<file path="src/rtl/if_fetch_unit.sv">
// ---------------------------------------------------------------------------
// if_fetch_unit
// Instruction fetch stage. Issues one read at a time to instruction memory.
// Returned instructions go into a single output slot that feeds the IF/ID
// register. A one-entry skid buffer absorbs a read that completes while
// decode is stalled. Branch/jump redirects flush the slot and the skid. A
// read already in flight when a redirect arrives is drained and its data
// is dropped.
//
// Ports
//   clk, rst        : clock (rising edge), asynchronous active-high reset
//   stall           : decode cannot take a new instruction this cycle
//   redirect        : taken branch/jump, flush and refetch at redirect_pc
//   redirect_pc     : redirect target address
//   imem_req        : read request to instruction memory
//   imem_addr       : read address, stable until the ack cycle
//   imem_ack        : one-cycle pulse, imem_rdata valid
//   imem_rdata      : read data
//   IF_PC           : fetched address + PC_STEP
//   IF_Instruction  : fetched instruction
//   IF_valid        : IF_PC/IF_Instruction hold an unconsumed instruction
// ---------------------------------------------------------------------------
module if_fetch_unit #(
    parameter int                     ADDRESS_LEN     = 32,
    parameter int                     INSTRUCTION_LEN = 32,
    parameter logic [ADDRESS_LEN-1:0] RESET_PC        = '0,
    parameter int                     PC_STEP         = 1
) (
    input  logic                       clk,
    input  logic                       rst,
    input  logic                       stall,
    input  logic                       redirect,
    input  logic [ADDRESS_LEN-1:0]     redirect_pc,
    output logic                       imem_req,
    output logic [ADDRESS_LEN-1:0]     imem_addr,
    input  logic                       imem_ack,
    input  logic [INSTRUCTION_LEN-1:0] imem_rdata,
    output logic [ADDRESS_LEN-1:0]     IF_PC,
    output logic [INSTRUCTION_LEN-1:0] IF_Instruction,
    output logic                       IF_valid
);

    localparam logic [ADDRESS_LEN-1:0] STEP = ADDRESS_LEN'(PC_STEP);

    typedef enum logic [1:0] {
        S_FETCH = 2'd0,   // request active
        S_HOLD  = 2'd1,   // skid full, no request
        S_DRAIN = 2'd2    // waiting out a read made stale by a redirect
    } state_t;

    state_t                     state_reg;
    logic [ADDRESS_LEN-1:0]     pc_reg;
    logic [ADDRESS_LEN-1:0]     drain_addr_reg;
    logic [ADDRESS_LEN-1:0]     skid_pc_reg;
    logic [INSTRUCTION_LEN-1:0] skid_instr_reg;

    logic [ADDRESS_LEN-1:0]     pc_next;
    logic                       slot_free;

    // Addition wraps naturally at the register width.
    assign pc_next   = pc_reg + STEP;
    assign slot_free = !IF_valid || !stall;

    // While draining, pc_reg already holds the redirect target. The stale
    // address is kept separately so the outstanding request stays stable.
    assign imem_req  = !rst && (state_reg != S_HOLD);
    assign imem_addr = (state_reg == S_DRAIN) ? drain_addr_reg : pc_reg;

    always_ff @(posedge clk or posedge rst) begin
        if (rst) begin
            state_reg      <= S_FETCH;
            pc_reg         <= RESET_PC;
            drain_addr_reg <= '0;
            skid_pc_reg    <= '0;
            skid_instr_reg <= '0;
            IF_PC          <= '0;
            IF_Instruction <= '0;
            IF_valid       <= 1'b0;
        end else begin
            case (state_reg)
                S_FETCH: begin
                    if (redirect) begin
                        pc_reg   <= redirect_pc;
                        IF_valid <= 1'b0;
                        // Without an ack the read is still outstanding and
                        // must complete before the next one is issued.
                        if (!imem_ack) begin
                            drain_addr_reg <= pc_reg;
                            state_reg      <= S_DRAIN;
                        end
                    end else if (imem_ack) begin
                        pc_reg <= pc_next;
                        if (slot_free) begin
                            IF_Instruction <= imem_rdata;
                            IF_PC          <= pc_next;
                            IF_valid       <= 1'b1;
                        end else begin
                            skid_instr_reg <= imem_rdata;
                            skid_pc_reg    <= pc_next;
                            state_reg      <= S_HOLD;
                        end
                    end else if (IF_valid && !stall) begin
                        IF_valid <= 1'b0;
                    end
                end
                S_HOLD: begin
                    if (redirect) begin
                        pc_reg    <= redirect_pc;
                        IF_valid  <= 1'b0;
                        state_reg <= S_FETCH;
                    end else if (!stall) begin
                        IF_Instruction <= skid_instr_reg;
                        IF_PC          <= skid_pc_reg;
                        IF_valid       <= 1'b1;
                        state_reg      <= S_FETCH;
                    end
                end
                S_DRAIN: begin
                    if (redirect) begin
                        pc_reg <= redirect_pc;
                    end
                    // The stale read ends on its ack. A redirect in the
                    // same cycle must not leave the FSM waiting for an ack
                    // that will never arrive.
                    if (imem_ack) begin
                        state_reg <= S_FETCH;
                    end
                end
                default: begin
                    state_reg <= S_FETCH;
                end
            endcase
        end
    end

endmodule

</file>
<file path="config.mk">
export PLATFORM = asap7
export DESIGN_NAME = if_fetch_unit
export DESIGN_NICKNAME = d
export VERILOG_FILES = /design/src/rtl/if_fetch_unit.sv
export SDC_FILE = /design/constraint.sdc
export NUM_CORES = 1
export LEC_CHECK = 0
export ABC_AREA = 1
export BUFFER_PORTS_ARGS = -buffer_cell BUFx2_ASAP7_75t_R
export CAP_MARGIN = 20
export CORE_MARGIN = 1
export CORE_UTILIZATION = 60
export CORNER = TC
export CTS_CLUSTER_DIAMETER = 50
export DETAILED_ROUTE_END_ITERATION = 10
export MAX_ROUTING_LAYER = M5
export PLACE_DENSITY = 0.93
export REMOVE_ABC_BUFFERS = 1
export SLEW_MARGIN = 10
export SYNTH_ARGS = -nofsm -noshare
export SYNTH_HDL_FRONTEND = slang
export SYNTH_SLANG_ARGS = --single-unit
</file>
<file path="constraint.sdc">
# times in ps, capacitances in fF
create_clock -name clk -period 1720 [get_ports clk]
set_clock_uncertainty 5 [all_clocks]
set_input_delay 344 -clock clk [delete_from_list [all_inputs] [get_ports clk]]
set_output_delay 344 -clock clk [all_outputs]
set_load 5 [all_outputs]
</file>
==> results.toml, run 1 <==
[status]
outcome = "finished, final reports clean"

[clocking]
cts.hold.buffers_added = 0
cts-buffers-inserted = 17
cts_sinks = 195
clk_pin_slew_ps = 23
cts_tree = "done"
root_buffer = "BUFx4"
cts_max_level = 4
clock_path_buffers = 2
cts_resized = 0
insertion_delay_ps = 90
cts_setup_buffers = 0

[placement]
gp_congestion = 0.6108
io_buffers = 166
dp_hpwl_mm = 2.204

[detailed_routing]
drc = 0
drt_iter0_markers = 251
routed_wirelength_mm = 3.236
post_drt_via_cell_ratio = 7.076
vias = 11240
ant_nets = 0
routedWlPerCell_um = 2.037
drtPass1Iterations = 6

[synth]
synthXorXnorAreaFrac = 0.01715
synth_comb_area_leader = "compound AO/OA/AOI/OAI gates"
synth_compound_area_frac = 0.2384
ys_ff_latch = 195
netlist_instances = 1134
avgSynthCellArea_um2 = 0.1402
netlist_area_um2 = 159.0
synth_simple_gate_area_frac = 0.2110
synthAdderAreaFrac = 0
ys_warn_count = 1
synth_cell_types = 32
ys_seq_area_frac = 0.4650

[critical_path]
cp-startpoint = "rst"
r2r_setup_slack_ps = 1084
cp.required_ps = 1371
cp-start-kind = "input port"
crit_path_max_fanout = 55
crit_arrival_ps = 484
end_kind = "output pin"
regToRegStartpoint = "state_reg[1]"
crit_type = "in -> out"

[power_and_ir_drop]
p_int_uw = 327.2
power_frac_comb = 0.386
swShare = 0.4009
pwr-share-seq = 0.418
ir_worst_vdd_mv = 1.392
p_switching_uw = 219.1
power_density_mw_per_mm2 = 2940
total_leakage_power_uw = 0.1136
pwr-share-clk = 0.196

[floorplanning]
fp.coreArea_um2 = 258.1
initial_core_util = 0.6160
ioPinCount = 167
fp-row-count = 59
die-width_um = 18.28
dieArea_um2 = 334.0
die_h_um = 18.28

[sta]
finalSetupViolCount = 0
worst_pin_slew_ps = 267.5
fin_setup_tns_ps = 0
hold_violations = 0
relSlewSlack = 0.1642
maxSlewViolCount = 0
fin_crit_ps = 832.9
rsz0062_at_grt = "false"
finalCritPeriodShare = 0.4843
max_freq_mhz = 1201

[final_layout]
nNetsFinal = 1527
finish.utilization = 0.7203
fillCellCount = 1263
final_common_cell = "AO21x1"
layout-drive-gt1-share = 0.2141
final_cell_mix = "AO21x1 (221), NOR2x1 (199), DFFASRHQNx1 (195), TIEHIx1 (195), BUFx2 (166)"
num_antenna_cells = 0
area_growth_pct = 16.92

[global_route]
grt_max_degree = 143
grt_pass1_vias = 10300
grt_pass1_wl_mm = 5.159
grt.total_usage = 0.1506
grt-ovfl-total = 0

[job]
drv_cap = 0

[hold_path]
worstHoldPathType = "reg -> reg"
min_from = "IF_valid"
==> final cells by class <==
| type | count | area (um^2) | area share |
|---|---|---|---|
| Multi-Input combinational cell | 748 | 74.18 | 0.3991 |
| Sequential cell | 195 | 73.92 | 0.3977 |
| Timing Repair Buffer | 177 | 13.82 | 0.07436 |
| Tie cell | 195 | 8.529 | 0.04589 |
| Inverter | 124 | 5.555 | 0.02988 |
| Tap cell | 118 | 3.441 | 0.01851 |
| Clock buffer | 17 | 3.368 | 0.01812 |
| Clock inverter | 15 | 3.062 | 0.01647 |
==> Yosys cell counts <==
| cell type | n | share of area |
|---|---|---|
| NOR2x1 | 199 | 0.11 |
| OAI22x1 | 30 | 0.028 |
| AO22x1 | 6 | 0.0050 |
| OR3x1 | 1 | 0.00055 |
| NAND2x1 | 66 | 0.036 |
| NAND3x1 | 15 | 0.015 |
| NAND2x2 | 3 | 0.0028 |
| NOR3x1 | 3 | 0.0030 |
| OA21x2 | 2 | 0.0013 |
| INVx2 | 3 | 0.0011 |
| BUFx2 | 50 | 0.023 |
| AND3x1 | 1 | 0.00055 |
| INVx1 | 120 | 0.033 |
| AOI211x1 | 2 | 0.0022 |
| BUFx3 | 9 | 0.0050 |
| INVx3 | 1 | 0.00046 |
| OA22x2 | 3 | 0.0028 |
| AO21x1 | 221 | 0.12 |
| OA211x2 | 1 | 0.00073 |
| TIEHIx1 | 1 | 0.00028 |
| XOR2x2 | 17 | 0.017 |
| BUFx4f | 4 | 0.0029 |
| AND4x1 | 1 | 0.00064 |
| AND2x2 | 61 | 0.034 |
| AND3x4 | 1 | 0.0013 |
| OAI21x1 | 37 | 0.027 |
| AOI21x1 | 56 | 0.041 |
| BUFx6f | 3 | 0.0028 |
| NOR2x2 | 3 | 0.0028 |
| OR2x2 | 9 | 0.0050 |
| DFFASRHQNx1 | 195 | 0.46 |
| AOI22x1 | 10 | 0.0092 |
==> metrics by stage <==
stage	setup WS (ps)	hold slack (ps)	area [um^2]	std cells	power, uW
after floorplan	341.0	49.76	162.1	1262	397.4
after global placement	889.3	51.08	178.6	1555	435.8
after detailed placement	887.5	52.06	178.6	1555	440.1
after CTS	887.2	51.61	185.0	1587	545.4
after global routing	879.4	53.35	185.9	1589	561.4
final	887.1	51.38	185.9	1589	546.4
==> routing by layer <==
layer	GRT usage	wire (um)	part of all wire
M2	0.2856	1145	0.35
M3	0.2333	1616	0.50
M4	0.02155	387	0.12
M5	0.02713	86	0.027
M6	-	0	0
M7	-	0	0
==> power groups by stage <==
stage	Sequential [uW]	Clock, uW	Combinational, uW
after global placement	230	0	206
after global routing	231	111	220
after floorplan	227	0	171
after detailed placement	231	0	209
final	228	107	211
after CTS	228	107	210
==> final timing paths <==
path,endpoint,cells past startpoint
min reg2reg,IF_valid,1
max,imem_req,4
min,IF_valid,1
min in group asynchronous,IF_Instruction[5],2
max in group asynchronous,IF_PC[27],5
max reg2reg,IF_PC[8],6
==> kinds of logic after synthesis <==
group,Yosys count
simple gates,363
other cells,1
compound gates,368
buf+inv,190
flops,195
xor+xnor,17
==> worst max-delay path, stage by stage <==
cell	delay, ps
BUFx2	19
INVx4	48
AND2x2	34
BUFx2	27
Note: power is estimated with default switching activity, not from simulation.
==> run 2, diff against run 1 <==
--- a/config.mk
+++ b/config.mk
@@ -9,12 +9,12 @@
 export BUFFER_PORTS_ARGS = -buffer_cell BUFx2_ASAP7_75t_R
 export CAP_MARGIN = 20
 export CORE_MARGIN = 1
-export CORE_UTILIZATION = 60
+export CORE_UTILIZATION = 59
 export CORNER = TC
 export CTS_CLUSTER_DIAMETER = 50
 export DETAILED_ROUTE_END_ITERATION = 10
 export MAX_ROUTING_LAYER = M5
-export PLACE_DENSITY = 0.93
+export PLACE_DENSITY = 0.92
 export REMOVE_ABC_BUFFERS = 1
 export SLEW_MARGIN = 10
 export SYNTH_ARGS = -nofsm -noshare
==> constraint.sdc (replaced) <==
# times in ps, capacitances in fF
create_clock -name clk -period 780 [get_ports clk]
set_clock_uncertainty 5 [all_clocks]
set_input_delay 156 -clock clk [delete_from_list [all_inputs] [get_ports clk]]
set_output_delay 156 -clock clk [all_outputs]
set_load 5 [all_outputs]
==> run 2 against run 1 <==
  * Die area grew 1.5%
  * Power rose by 120%
  * Register-to-register slack worse by 830 ps
  * Via count decreased by 0.36%
  * Global-route usage hardly changed
  * Sequential share of layout area is 0.10 points lower
  * Critical path type is now reg -> out
  * Largest power group unchanged
==> results.toml, run 2 (synthesized netlist as in run 1, its figures left out) <==
[detailed_routing]
routed_wirelength_mm = 3.249
vias = 11200
drtPass1Iterations = 3
drc = 0
drt_iter0_markers = 317
ant_nets = 0
post_drt_via_cell_ratio = 7.029
routedWlPerCell_um = 2.038

[power_and_ir_drop]
total_leakage_power_uw = 0.1134
power_density_mw_per_mm2 = 6448
ir_worst_vdd_mv = 3.227
p_total_uw = 1202

[clocking]
clk_pin_slew_ps = 20
cts_setup_buffers = 0
cts_sinks = 195
cts_resized = 0
root_buffer = "BUFx4"
clock_path_buffers = 2
cts_tree = "done"
insertion_delay_ps = 88
cts_max_level = 4
cts.hold.buffers_added = 0
cts-buffers-inserted = 17

[final_layout]
finish.utilization = 0.7031
layout-drive-gt1-share = 0.2157
area_growth_pct = 17.22
nNetsFinal = 1530
fillCellCount = 1299
final_common_cell = "AO21x1"
num_antenna_cells = 0
final_cell_mix = "AO21x1 (221), NOR2x1 (199), DFFASRHQNx1 (195), TIEHIx1 (195), BUFx2 (166)"
stdcell_count = 1594
multi_input_area_um2 = 74.18
seq_area_um2 = 73.92

[critical_path]
cp-start-kind = "flop"
end_kind = "output pin"
crit_arrival_ps = 446
r2r-end = "IF_PC[21]"
crit_type = "reg -> out"
reg2reg_depth = 6
cp.required_ps = 619
regToRegStartpoint = "state_reg[1]"
crit_path_max_fanout = 34
r2r_setup_slack_ps = 250

[hold_path]
worstHoldPathType = "reg -> reg"
hold-path-endpoint = "IF_PC[14]"
min_path_cells = 1
min_from = "IF_PC[14]"

[floorplanning]
ioPinCount = 167
dieArea_um2 = 339.1
fp-row-count = 60
fp.coreArea_um2 = 265.1
die_h_um = 18.42
die-width_um = 18.42
initial_core_util = 0.5998

[placement]
io_buffers = 166
gp_congestion = 0.6320
dp_hpwl_mm = 2.319
place_inst = 1560

[sta]
finalSetupViolCount = 0
worst_pin_slew_ps = 266.8
relSlewSlack = 0.1661
fin_setup_tns_ps = 0
max_freq_mhz = 1647
rsz0062_at_grt = "false"
maxSlewViolCount = 0
hold_violations = 0
finalCritPeriodShare = 0.7786
fin_crit_ps = 607.3

[job]
drv_cap = 0

[status]
outcome = "finished, final reports clean"

[global_route]
grt-ovfl-total = 0
grt_pass1_wl_mm = 5.161
grt_pass1_vias = 10120
grt.total_usage = 0.1506
grt_max_degree = 100
## run 2: cell count changes in the layout (fill, tap and decap cells not counted), sizes merged
cell / delta
INV: -3
CKINVDC: +3
BUF: +3
## run 2: critical path, cell delays in order, from the launching register on
cell and delay, ps:
DFFASRHQNx1 80, INVx2 23, NOR2x1 19, INVx2 66, BUFx3 78, NOR2x1 24, AO21x1 26, BUFx2 28
## run 2: worst max-delay path by stage
stage	from	end	slack, ps	depth (start not counted)
after floorplan	rst	imem_req	-223	2
after global placement	redirect	skid_pc_reg[16]	252	7
after detailed placement	redirect	skid_pc_reg[16]	247	7
after CTS	state_reg[0]	imem_addr[14]	172	7
after global routing	state_reg[0]	imem_addr[14]	151	7
final	state_reg[0]	imem_addr[14]	173	7
## run 2: layout make-up
class,count,area share
multi-input combinational,748,0.3981
sequential,195,0.3967
timing repair buffer,180,0.07307
tie,195,0.04577
inverter,124,0.02981
clock inverter,15,0.01979
tap,120,0.01878
clock buffer,17,0.01807
## run 2: where the power goes
part	internal, uW	switching (uW)
Sequential	419	84.2
Combinational	197	267
Clock	105	129
## run 2: through the flow
| step | instance area (um^2) | worst slack [ps] | hold slack, ps |
|---|---|---|---|
| global route | 186.4 | 151.5 | 54.07 |
| CTS | 186.1 | 171.7 | 52.97 |
| global placement | 179.0 | 252.4 | 51.98 |
| finish | 186.4 | 172.7 | 52.42 |
| detailed placement | 179.0 | 246.8 | 53.00 |
| floorplan | 162.1 | -223.0 | 49.76 |
## run 2: metal layers
layer / global-route usage / routed length (um) / up-vias
M1: - / - / 4124
M2: 0.2889 / 1160 / 6175
M3: 0.2338 / 1631 / 804
M4: 0.02316 / 381 / 101
M5: 0.02168 / 75 / 0
M6: - / 0 / 0
M7: - / 0 / -
==> run 3, diff against run 2 <==
==> constraint.sdc (replaced) <==
# times in ps, capacitances in fF
create_clock -name clk -period 570 [get_ports clk]
set_clock_uncertainty 5 [all_clocks]
set_input_delay 114 -clock clk [delete_from_list [all_inputs] [get_ports clk]]
set_output_delay 114 -clock clk [all_outputs]
set_load 5 [all_outputs]
==> run 3 against run 2 <==
  * The flow now finishes with violations (slew limit)
  * Setup slack lost 110 ps
  * Wire length down 1.7%
  * Combinational power up 36%
  * Die area stayed put
  * Clock-buffer cell count stayed put
  * Global-route usage fell by 0.27 points
  * Register-to-register slack got worse by 110 ps
  * Sequential share of layout area grew 0.081 points
  * Sequential power grew 37%
  * Critical endpoint is now imem_req
==> results.toml, run 3 (synthesized netlist as in run 1, its figures left out) <==
[detailed_routing]
drtPass1Iterations = 6
routed.top_layer = "M5"
vias = 11090
post_drt_via_cell_ratio = 6.961
drc = 0
routedWlPerCell_um = 2.004
wl_m2_mm = 1.122
route.m3.wl_mm = 1.559
routed_wirelength_mm = 3.193
ant_nets = 0
drt_iter0_markers = 310
wl_m4_um = 427

[floorplanning]
initial_core_util = 0.5998
fp-row-count = 60
die_h_um = 18.42
die-width_um = 18.42
fp.coreArea_um2 = 265.1
dieArea_um2 = 339.1
ioPinCount = 167

[sta]
maxSlewViolCount = 28
setup_ws_ps = 63.39
fin_crit_ps = 506.6
rsz0062_at_grt = "false"
fin_setup_tns_ps = 0
finalCritPeriodShare = 0.8888
hold_violations = 0
relSlewSlack = -0.05555
max_freq_mhz = 1974
finalSetupViolCount = 0
worst_pin_slew_ps = 337.8

[final_layout]
num_antenna_cells = 0
layout-drive-gt1-share = 0.2152
final_common_cell = "AO21x1"
fillCellCount = 1260
area_growth_pct = 16.98
nNetsFinal = 1529
final_cell_mix = "AO21x1 (221), NOR2x1 (199), DFFASRHQNx1 (195), TIEHIx1 (195), BUFx2 (166)"

[critical_path]
crit_path_max_fanout = 76
crit_arrival_ps = 388
cp-start-kind = "flop"
cp.required_ps = 451
end_kind = "output pin"
crit_type = "reg -> out"

[global_route]
grt_pass1_vias = 10020
grt_pass1_wl_mm = 5.091
grt_max_degree = 156
grt-ovfl-total = 0
grt.total_usage = 0.1479

[clocking]
cts_sinks = 195
clock_path_buffers = 2
cts_resized = 0
cts.hold.buffers_added = 0
insertion_delay_ps = 89
cts_max_level = 4
cts-buffers-inserted = 17
cts_tree = "done"
cts_setup_buffers = 0
root_buffer = "BUFx4"
clk_pin_slew_ps = 21

[power_and_ir_drop]
power_frac_comb = 0.388
ir_worst_vdd_mv = 4.370
p_switching_uw = 651.3
p_int_uw = 984.9
pwr-share-clk = 0.191
pwr-share-seq = 0.421
power_density_mw_per_mm2 = 8798
swShare = 0.3980
total_leakage_power_uw = 0.1133

[status]
violations = "slew limit"
outcome = "complete, but fails checks"

[hold_path]
worstHoldPathType = "in -> async"

[placement]
pre_cts_ws_ps = 148.4
dp_hpwl_mm = 2.272
io_buffers = 166
gp_congestion = 0.6212

[job]
drv_cap = 0
==> run 3: cell type report <==
class	instances	area [um^2]	share of cell area
clock buffer	17	3.368	0.01811
timing repair buffer	179	13.65	0.07338
sequential	195	73.92	0.3975
clock inverter	15	3.281	0.01764
tie	195	8.529	0.04586
multi-input combinational	748	74.18	0.3989
tap	120	3.499	0.01881
inverter	124	5.555	0.02987
==> run 3: path summary, 6_finish.rpt <==
kind | endpoint | cells past startpoint | start | slack, ps
max | imem_req | 4 | state_reg[1] | 63
min | IF_Instruction[29] | 2 | rst | 33
max reg2reg | skid_instr_reg[28] | 7 | state_reg[1] | 138
min reg2reg | IF_valid | 1 | IF_valid | 52
max in group asynchronous | skid_instr_reg[8] | 3 | rst | 341
min in group clk | pc_reg[30] | 3 | redirect_pc[30] | 41
==> run 3: power by group through the flow <==
stage          sequential [uW]  clock (uW)  combinational [uW]
2_1_floorplan              684           0                 515
3_3_place_gp               694           0                 623
3_5_place_dp               697           0                 632
4_1_cts                    688         313                 635
5_1_grt                    696         325                 662
6_report                   689         313                 634
==> run 3: metal layers <==
| metal | global-route usage | up-vias |
|---|---|---|
| M7 | - | - |
| M6 | - | 0 |
| M5 | 0.02238 | 0 |
| M4 | 0.02384 | 101 |
| M3 | 0.2263 | 907 |
| M2 | 0.2857 | 5959 |
| M1 | - | 4122 |
==> run 3: metrics by stage <==
| stage | util | power, uW | hold WS [ps] | cell area [um^2] | instances |
|---|---|---|---|---|---|
| finish | 0.7017 | 1636 | 33.46 | 186.0 | 1593 |
| global route | 0.7017 | 1683 | 34.56 | 186.0 | 1593 |
| CTS | 0.7017 | 1636 | 37.68 | 186.0 | 1593 |
| detailed placement | 0.6766 | 1330 | 52.54 | 179.3 | 1561 |
| global placement | 0.6766 | 1317 | 51.05 | 179.3 | 1561 |
| floorplan | - | 1199 | 49.76 | 162.1 | 1262 |
==> run 3: worst max-delay path, cell delays in order, from the launching register on <==
cell and delay [ps]:
DFFASRHQNx1 89, NAND2x2 32, BUFx6f 36, AND2x2 47, BUFx2 29
